`config.mk`:
```
export PLATFORM = asap7
export DESIGN_NAME = gpu_primitive_receiver
export DESIGN_NICKNAME = d
export VERILOG_FILES = /design/src/rtl/gpu_primitive_receiver_pkg.sv /design/src/rtl/gpu_prim_fifo.sv /design/src/rtl/gpu_primitive_receiver.sv
export SDC_FILE = /design/constraint.sdc
export NUM_CORES = 1
export LEC_CHECK = 0
export CAP_MARGIN = 20
export CORE_MARGIN = 1.2
export CORE_UTILIZATION = 60
export CORNER = BC
export CTS_BUF_LIST = BUFx16f_ASAP7_75t_R
export DETAILED_ROUTE_END_ITERATION = 16
export DONT_BUFFER_PORTS = 1
export PLACE_DENSITY = 0.78
export SYNTH_ARGS = -nofsm -noshare
export SYNTH_HDL_FRONTEND = slang
export SYNTH_SLANG_ARGS = --single-unit
```
`constraint.sdc`:
```
# times in ps, capacitances in fF
create_clock -name I_CLOCK -period 210 [get_ports I_CLOCK]
set_input_delay 21 -clock I_CLOCK [delete_from_list [all_inputs] [get_ports I_CLOCK]]
set_output_delay 21 -clock I_CLOCK [all_outputs]
set_load 1 [all_outputs]
```
`src/rtl/gpu_primitive_receiver_pkg.sv`:
```
// Shared widths, primitive entry layout and output-stage state encoding for the
// writeback->GPU primitive receiver.
package gpu_primitive_receiver_pkg;

  localparam int GSR_WIDTH        = 32;
  localparam int VERTEX_REG_WIDTH = 32;
  localparam int PRIM_WIDTH       = GSR_WIDTH + 3 * VERTEX_REG_WIDTH;

  typedef enum logic {
    S_EMPTY = 1'b0,
    S_FULL  = 1'b1
  } out_state_e;

  // True when any two vertices are identical, i.e. the triangle has zero area.
  function automatic logic is_degenerate(
    input logic [VERTEX_REG_WIDTH-1:0] v1,
    input logic [VERTEX_REG_WIDTH-1:0] v2,
    input logic [VERTEX_REG_WIDTH-1:0] v3
  );
    return (v1 == v2) || (v2 == v3) || (v1 == v3);
  endfunction

endpackage

```
`src/rtl/gpu_prim_fifo.sv`:
```
// Primitive entry FIFO: power-of-2 depth, occupancy count, negedge-clocked,
// async active-low clear. Concurrent push+pop is allowed when full.
module gpu_prim_fifo #(
  parameter int DEPTH = 4,
  parameter int WIDTH = 128
) (
  input  logic                       clk,
  input  logic                       rst_n,
  input  logic                       push,
  input  logic                       pop,
  input  logic [WIDTH-1:0]           wr_data,
  output logic [WIDTH-1:0]           rd_data,
  output logic [$clog2(DEPTH):0]     count,
  output logic                       full,
  output logic                       empty
);

  localparam int PTR_W = $clog2(DEPTH);

  logic [WIDTH-1:0] mem [DEPTH];
  logic [PTR_W-1:0] wr_ptr;
  logic [PTR_W-1:0] rd_ptr;

  assign rd_data = mem[rd_ptr];
  assign full    = (count == (PTR_W+1)'(DEPTH));
  assign empty   = (count == '0);

  // Pointers wrap naturally because DEPTH is a power of 2.
  always_ff @(negedge clk or negedge rst_n) begin
    if (!rst_n) begin
      wr_ptr <= '0;
      rd_ptr <= '0;
      count  <= '0;
    end else begin
      if (push) wr_ptr <= wr_ptr + 1'b1;
      if (pop)  rd_ptr <= rd_ptr + 1'b1;
      case ({push, pop})
        2'b10:   count <= count + 1'b1;
        2'b01:   count <= count - 1'b1;
        default: count <= count;
      endcase
    end
  end

  always_ff @(negedge clk) begin
    if (push) mem[wr_ptr] <= wr_data;
  end

endmodule

```
`src/rtl/gpu_primitive_receiver.sv`:
```
// GPU-side receiver for writeback primitives: FIFO buffering, stall, ordered output stage.
// Optional degenerate-triangle culling when GPU_DEGEN_CULL_EN is defined.
module gpu_primitive_receiver
  import gpu_primitive_receiver_pkg::*;
#(
  parameter int FIFO_DEPTH = 4,
  parameter int STALL_SKID = 1
) (
  input  logic                        I_CLOCK,
  input  logic                        I_LOCK,
  input  logic [GSR_WIDTH-1:0]        I_GSRValue,
  input  logic [VERTEX_REG_WIDTH-1:0] I_VertexV1,
  input  logic [VERTEX_REG_WIDTH-1:0] I_VertexV2,
  input  logic [VERTEX_REG_WIDTH-1:0] I_VertexV3,
  input  logic                        I_GSRValue_Valid,
  output logic                        O_GPUStallSignal,
  output logic                        O_PrimValid,
  input  logic                        I_PrimReady,
  output logic [GSR_WIDTH-1:0]        O_PrimGSR,
  output logic [VERTEX_REG_WIDTH-1:0] O_PrimV1,
  output logic [VERTEX_REG_WIDTH-1:0] O_PrimV2,
  output logic [VERTEX_REG_WIDTH-1:0] O_PrimV3,
`ifdef GPU_DEGEN_CULL_EN
  output logic [7:0]                  O_CullCount,
`endif
  output logic                        O_Overflow
);

  localparam int CNT_W = $clog2(FIFO_DEPTH) + 1;

  logic [PRIM_WIDTH-1:0] in_word;
  logic [PRIM_WIDTH-1:0] out_word;
  logic [PRIM_WIDTH-1:0] fifo_rd;
  logic [CNT_W-1:0]      fifo_count;
  logic                  fifo_full;
  logic                  fifo_empty;
  logic                  fifo_push;
  logic                  fifo_pop;
  logic                  cull;
  logic                  push_req;
  logic                  out_free;
  logic                  bypass;
  logic                  drop;
  out_state_e            state;

  assign in_word = {I_GSRValue, I_VertexV1, I_VertexV2, I_VertexV3};
  assign {O_PrimGSR, O_PrimV1, O_PrimV2, O_PrimV3} = out_word;

`ifdef GPU_DEGEN_CULL_EN
  assign cull = I_GSRValue_Valid && is_degenerate(I_VertexV1, I_VertexV2, I_VertexV3);
`else
  assign cull = 1'b0;
`endif

  assign push_req  = I_GSRValue_Valid && !cull;
  assign out_free  = (state == S_EMPTY) || I_PrimReady;
  assign fifo_pop  = out_free && !fifo_empty;
  // Bypass only when nothing older is queued, so arrival order is preserved.
  assign bypass    = push_req && fifo_empty && out_free;
  assign fifo_push = push_req && !bypass && (!fifo_full || fifo_pop);
  assign drop      = push_req && !bypass && fifo_full && !fifo_pop;

  assign O_GPUStallSignal = (fifo_count >= CNT_W'(FIFO_DEPTH - STALL_SKID));

  gpu_prim_fifo #(
    .DEPTH (FIFO_DEPTH),
    .WIDTH (PRIM_WIDTH)
  ) u_fifo (
    .clk     (I_CLOCK),
    .rst_n   (I_LOCK),
    .push    (fifo_push),
    .pop     (fifo_pop),
    .wr_data (in_word),
    .rd_data (fifo_rd),
    .count   (fifo_count),
    .full    (fifo_full),
    .empty   (fifo_empty)
  );

  always_ff @(negedge I_CLOCK or negedge I_LOCK) begin
    if (!I_LOCK) begin
      state       <= S_EMPTY;
      O_PrimValid <= 1'b0;
      out_word    <= '0;
      O_Overflow  <= 1'b0;
    end else begin
      if (drop) O_Overflow <= 1'b1;
      if (out_free) begin
        if (fifo_pop) begin
          state       <= S_FULL;
          O_PrimValid <= 1'b1;
          out_word    <= fifo_rd;
        end else if (bypass) begin
          state       <= S_FULL;
          O_PrimValid <= 1'b1;
          out_word    <= in_word;
        end else begin
          state       <= S_EMPTY;
          O_PrimValid <= 1'b0;
        end
      end
    end
  end

`ifdef GPU_DEGEN_CULL_EN
  always_ff @(negedge I_CLOCK or negedge I_LOCK) begin
    if (!I_LOCK) begin
      O_CullCount <= '0;
    end else if (cull && (O_CullCount != 8'hFF)) begin
      O_CullCount <= O_CullCount + 8'd1;
    end
  end
`endif

endmodule

```
## Yosys cells after proc, flatten, opt, wreduce, memory -nomap -nowiden

Memory sizes are Yosys's and may differ from the RTL's.
Index checks and enable logic that the tools add are counted.

- Register bits after elaboration: 137
- Memory bits (writable): 512
- Input bits: 132
- Output and inout bits: 131
- Logic and storage cells: 40
- Memories: 1

Memory list:

| memory | words | bits a word | rd ports | clocked after memory_dff | wr ports | RTL line | RTL |
|---|---|---|---|---|---|---|---|
| u_fifo.mem | 4 | 128 | 1 | 0 | 1 | gpu_prim_fifo.sv:20 | `logic [WIDTH-1:0] mem [DEPTH];` |

- $add $sub $neg: 4
- $lt $le $gt $ge: 1
- Equal/unequal tests: 3
- Multiplexer cells: 7
- Bitwise operators: 1
- Reduce and logical (&&, ||, !) cells: 17

Operators with widths:

| operator | count |
|---|---|
| two-way mux 128 bit | 2 |
| logical AND 1 bit | 7 |
| one-hot mux 3 bit (2 select lines) | 1 |
| adder 2 x 1 -> 2 bit (second input constant) | 2 |
| logical NOT 1 bit | 4 |
| two-way mux 1 bit | 4 |
| nonzero test 2 bit | 2 |
| adder 3 x 1 -> 3 bit (second input constant) | 1 |
| == test 3 bit (second input constant) | 1 |
| greater-or-equal comparator 3 x 2 -> 1 bit (second input constant) | 1 |
| logical NOT 3 bit | 1 |
| subtractor 3 x 1 -> 3 bit (second input constant) | 1 |
| == test 2 x 1 -> 1 bit (second input constant) | 1 |
| == test 2 bit (second input constant) | 1 |
| logical OR 1 bit | 2 |
| AND reduction 2 bit | 1 |
| inverter 1 bit | 1 |

## Depth between registers and ports, before layout

Gate-level depths: netlist (run 1).

- Word-level depth: 8
- Gate-level depth with buffers: 7
- Gate-level depth less buffers: 4

## Cells and area by module

Synthesis (run 1) repeated with hierarchy kept, for this count alone.

- Cell total of the unflattened synthesis: 3,402
- Area, all modules: 437.823 sq um

Modules (own cells, without submodules):

| module | times used | cells an instance | area each (sq um) | seq. area each (sq um) |
|---|---|---|---|---|
| gpu_prim_fifo | 1 | 2,673 | 335.850 | 151.953 |
| gpu_primitive_receiver | 1 | 729 | 101.973 | 49.280 |

==> results of run 1 <==
[routing by layer]
| metal | global-route usage | up-vias |
|---|---|---|
| M1 | - | 12000 |
| M2 | 0.338 | 18000 |
| M3 | 0.332 | 3620 |
| M4 | 0.0405 | 401 |
| M5 | 0.0360 | 8 |
| M6 | 0 | 0 |
| M7 | 0 | - |
[cell usage after synthesis (all sizes together)]
cell and number:
AND2 133, AND3 3, AND4 128, AO21 135, AO221 128, AO32 512
AOI21 2, BUF 341, DFFASRHQN 137, DFFLQN 512, INV 650, NAND2 259
NOR2 3, OA21 130, OA211 130, OAI21 2, OR2 3, OR3 4
OR4 6, TIEHI 1, XNOR2 4, XOR2 1
[cells by family after synthesis]
| group | share of synthesized area |
|---|---|
| XOR/XNOR | 0.00188 |
| AO/OA/AOI/OAI | 0.280 |
| buffers and inverters | 0.130 |
| AND/OR/NAND/NOR | 0.115 |
| other | 0.000103 |
| flip-flops | 0.473 |
[registers in the layout (all words and copies together), names as in the netlist]
name	cells
u_fifo.wr_ptr	2
O_PrimValid	1
u_fifo.mem	512
u_fifo.count	3
u_fifo.rd_ptr	2
out_word	128
O_Overflow	1
[worst max-delay path, delay by kind of cell (launching register included)]
kind,cells,cell delay [ps]
AOI/OAI and AO/OA,1,22
buffers and inverters,1,11
DFF,1,46
[metrics by stage]
stage	instances	setup WS, ps	hold slack (ps)	util
detailed placement	3416	-86.5	49.9	0.613
global route	3843	-76.1	36.5	0.706
CTS	3781	-69.8	39.1	0.689
global placement	3416	-85.1	49.5	0.613
finish	3843	-70.7	39.8	0.706
floorplan	3360	-43.9	46.9	-
[worst paths after layout]
kind | from | endpoint | slack, ps | cells past startpoint
max in group asynchronous | I_LOCK | out_word[42] | 57 | 0
worst min-delay path | I_LOCK | out_word[99] | 40 | 0
worst max-delay path | u_fifo.count[2] | O_GPUStallSignal | -71 | 2
min in group I_CLOCK | u_fifo.mem[3][72] | u_fifo.mem[3][72] | 49 | 2
worst min register to register | u_fifo.mem[3][72] | u_fifo.mem[3][72] | 49 | 2
worst max register to register | u_fifo.count[2] | u_fifo.mem[1][41] | -43 | 9
[repair_timing]
item                                    4_1_cts  5_1_grt
endpoints found under the setup margin      767      774
pin swaps                                    27       58
resized for setup                           352      138
cloned                                      102       34
setup buffers                                70       45
[power by group through the flow]
stage                     combinational [W]  sequential, W  clock, W
after global placement               0.0112        0.00973  0.000196
after floorplan                      0.0102        0.00968  0.000196
final                                0.0144        0.00965   0.00388
after detailed placement             0.0115        0.00978  0.000196
after CTS                            0.0136        0.00963   0.00386
after global routing                 0.0148        0.00973   0.00403
[area by class of cell]
cell class,count,area (um2)
inverter,649,28.9
clock inverter,159,7.46
sequential,649,201
multi-input combinational,1584,170
clock buffer,39,12.5
tap,246,7.17
tie,137,5.99
fill,3025,207
timing repair buffer,380,63.1
==> metrics.cfg, run 1 <==
[setup_path]
arrival_time_worst_endpoint_ps = 260
timing.critical_path.cells = INVx1, AO21x2
cp-start-kind = flip-flop
path_class = reg -> out
cp-end-kind = output port
critPathMaxFanout = 2
cp_data_required_time_ps = 189
cp_slowest_cell = DFFASRHQNx1_ASAP7_75t_R
worst_path_largest_cell_delay_ps = 46

[floorplan]
floorplan.die.width_um = 29.0
initial_core_utilization = 0.606
row_count = 98
die_height_um = 29.0
boundaryPins = 263
core_um2 = 703
floorplan.die_area_um2 = 843

[global_route]
gr-usage-all-layers = 0.153
vias_in_the_first_global_route = 29600
grt_max_degree = 139
global_route.overflow_total = 0
wire_length_of_the_first_global_routing_pass_um = 16400

[sta]
fin_setup_tns_ps = -26387
final-max-slew-violation-count = 31
worst_case_setup_margin_in_the_final_layout_ps = -70.7
setup_violations = 775
tightest_slew_ps = 375
finalHoldViolations = 0
worst_slew_margin_rel = -0.173
worst_clock_skew_ps = 17.6
rsz0062_at_grt = yes

[detailed_routing]
drt_pass1_iterations = 5
m3_wirelength_um = 5790
drc_violations_left = 0
postRouteWirelength_um = 11700
top_layer = M6
viasPerCell = 8.84
drtIter0Drc = 1361
routed_wire_length_per_instance_um = 3.05
m2_length_um = 3260
num_vias = 34000
m4_wirelength_um = 2090
ant_nets = 0

[clock_tree]
maximum_root_to_sink_buffer_count = 3
cts.sink_count = 649
cts_buffers = 34
holdBufCountCts = 0
clock_latency_ps = 74
clock_tree.root_cell = BUFx16f_ASAP7_75t_R
cts_tree = done
clk_pin_slew_worst_paths_ps = 14
h-tree-depth = 2

[finish]
synthToLayoutAreaGrowth_pct = 16.5
fraction_of_layout_instances_using_a_drive_strength_above_1 = 0.240
most_common_cell_after_layout_fill_and_taps_aside = INVx1_ASAP7_75t_R
finish.instance_area_um2 = 496
finalNetCount = 3704
antennaDiodeCount = 0
mostFrequentLayoutCells = INVx1_ASAP7_75t_R, AO32x1_ASAP7_75t_R, DFFLQNx1_ASAP7_75t_R, NAND2x1_ASAP7_75t_R, BUFx6f_ASAP7_75t_R

[power]
p_switching_w = 0.0100
switching_share = 0.358
worst_ir_drop_vdd_mv = 23.8
pwr-share-clk = 0.139
power_frac_comb = 0.516
power_density_nw_per_um2 = 56300
p_leak_nw = 308
sequentialPowerShare = 0.345
post-layout-total-power_w = 0.0279
cell_internal_pwr_w = 0.0179

[run_status]
failing_checks = slew limit, setup timing
run_status = finished, violations left

[placed_design]
gp_congestion = 0.576
dpl_cell_area_um2 = 431
dp.final_hpwl_um = 6360
numPortBuffers = 0

[yosys]
post_synth_num_cell_types = 26
ys_warn_count = 1
synth_seq_cells = 649
post_synth_top_area_cell = DFFLQNx1_ASAP7_75t_R
yosys.area.top_type_share = 0.351
synth.area.top_cells = DFFLQNx1_ASAP7_75t_R, AO32x1_ASAP7_75t_R, DFFASRHQNx1_ASAP7_75t_R
seq_area_frac_synth = 0.473
synthesis.area_per_instance_um2 = 0.132
syn_area_um2 = 426
synthCells = 3224

[run]
cap_viol_max_count = 0

[min_path]
hp-class = in -> async

Note: power is estimated with default switching activity, not from simulation.
==> run 2, diff against run 1 <==
Settings changed: CORE_UTILIZATION 60 to 45, PLACE_DENSITY 0.78 to unset.
==> run 2 against run 1 <==
Compared with the run above: the run ends with setup timing unresolved; final cell count up 0.57%; combinational power about the same; largest cell class unchanged; register-to-register slack worse by 7 ps.
==> metrics.cfg, run 2 (same netlist as run 1, synthesis figures left out) <==
[run_status]
run_status = finished, violations left
failing_checks = setup timing

[sta]
worst_slew_margin_rel = 0.257
worst_case_setup_margin_in_the_final_layout_ps = -69.3
whs_ps = 43.1
rsz0062_at_grt = yes
setup_violations = 775
tightest_slew_ps = 238
final-max-slew-violation-count = 0
worst_clock_skew_ps = 16.7
finalHoldViolations = 0

[clock_tree]
holdBufCountCts = 0
h-tree-depth = 2
cts_buffers = 36
clock_tree.root_cell = BUFx16f_ASAP7_75t_R
clock_latency_ps = 74
clk_pin_slew_worst_paths_ps = 8
cts.sink_count = 649
maximum_root_to_sink_buffer_count = 3
cts_tree = done

[power]
worst_ir_drop_vdd_mv = 19.9
power_density_nw_per_um2 = 56400
p_leak_nw = 303

[finish]
top_register = u_fifo.mem
finalNetCount = 3686
largest_reg_flops = 512
fillerInstances = 4588
fraction_of_layout_instances_using_a_drive_strength_above_1 = 0.241
antennaDiodeCount = 0
most_common_cell_after_layout_fill_and_taps_aside = INVx1_ASAP7_75t_R
synthToLayoutAreaGrowth_pct = 16.2
reg_top3 = u_fifo.mem (512), out_word (128), u_fifo.count (3)
multi_input_comb_area_um2 = 169
regArea_um2 = 201
mostFrequentLayoutCells = INVx1_ASAP7_75t_R, AO32x1_ASAP7_75t_R, DFFLQNx1_ASAP7_75t_R, NAND2x1_ASAP7_75t_R, BUFx6f_ASAP7_75t_R

[run]
cap_viol_max_count = 0

[global_route]
vias_in_the_first_global_route = 29100
wire_length_of_the_first_global_routing_pass_um = 17200
global_route.overflow_total = 0
grt_max_degree = 139
gr-usage-all-layers = 0.124

[floorplan]
row_count = 113
initial_core_utilization = 0.455
boundaryPins = 263
floorplan.die_area_um2 = 1100
core_um2 = 936
floorplan.die.width_um = 33.2
die_height_um = 33.2

[placed_design]
numPortBuffers = 0
gp_congestion = 0.551
dp.final_hpwl_um = 7130
place_ws_ps = -95.0

[detailed_routing]
routed_wire_length_per_instance_um = 3.10
viasPerCell = 8.55
drtIter0Drc = 1043
ant_nets = 0
postRouteWirelength_um = 12000
drt_pass1_iterations = 4
drc_violations_left = 0
num_vias = 33000

[setup_path]
cp-end-kind = output port
path_class = reg -> out
arrival_time_worst_endpoint_ps = 258
cp_data_required_time_ps = 189
cp-start-kind = flip-flop
critPathMaxFanout = 4

[min_path]
hp-class = in -> async

[run 2: timing repair]
| action | in CTS | in global routing |
|---|---|---|
| setup endpoints to repair | 706 | 774 |
| setup buffers | 62 | 25 |
| gates resized for setup | 320 | 99 |
| cloned | 87 | 19 |
| pin swaps | 13 | 26 |
[run 2: final cells by class]
cell class	count	share of cell area
Tap cell	283	0.0167
Timing Repair Buffer	361	0.122
Multi-Input combinational cell	1583	0.343
Tie cell	137	0.0121
Clock inverter	165	0.0172
Clock buffer	38	0.0246
Sequential cell	649	0.407
Inverter	649	0.0584
[run 2: critical path, stage by stage (launching register included)]
cell and delay [ps]:
DFFASRHQNx1_ASAP7_75t_R 43, INVx1_ASAP7_75t_R 15, AO21x1_ASAP7_75t_R 20
[run 2: final timing paths]
check / startpoint / to / slack [ps] / cells after the start
max: u_fifo.count[2] / O_GPUStallSignal / -69 / 2
min: I_LOCK / out_word[90] / 43 / 0
max reg2reg: u_fifo.count[0] / u_fifo.mem[0][108] / -50 / 11
min reg2reg: u_fifo.mem[1][57] / u_fifo.mem[1][57] / 49 / 2
max in group asynchronous: I_LOCK / out_word[31] / 101 / 0
min in group I_CLOCK: u_fifo.mem[1][57] / u_fifo.mem[1][57] / 49 / 2
[run 2: report_power, final]
part           internal [W]  switching (W)
Combinational       0.00748        0.00691
Sequential          0.00862        0.00101
Clock               0.00186        0.00204
Total                0.0180        0.00996
[run 2: stage by stage]
| stage | cell area (um2) | total power [W] | utilization | cells | TNS [ps] |
|---|---|---|---|---|---|
| floorplan | 433 | 0.0201 | - | 3360 | -25729 |
| global placement | 436 | 0.0216 | 0.466 | 3484 | -47943 |
| detailed placement | 436 | 0.0218 | 0.466 | 3484 | -51763 |
| CTS | 488 | 0.0275 | 0.521 | 3833 | -18537 |
| global route | 495 | 0.0287 | 0.529 | 3865 | -34371 |
| finish | 495 | 0.0279 | 0.529 | 3865 | -30213 |
[run 2: metal layers]
| layer | part of all wire | vias up | wire length, um | GRT usage |
|---|---|---|---|---|
| M1 | - | 12000 | - | - |
| M7 | 0 | - | 0 | 0 |
| M2 | 0.35 | 18400 | 4190 | 0.274 |
| M4 | 0.11 | 260 | 1330 | 0.0330 |
| M3 | 0.51 | 2418 | 6090 | 0.271 |
| M6 | 0 | 0 | 0 | 0 |
| M5 | 0.032 | 0 | 384 | 0.0226 |
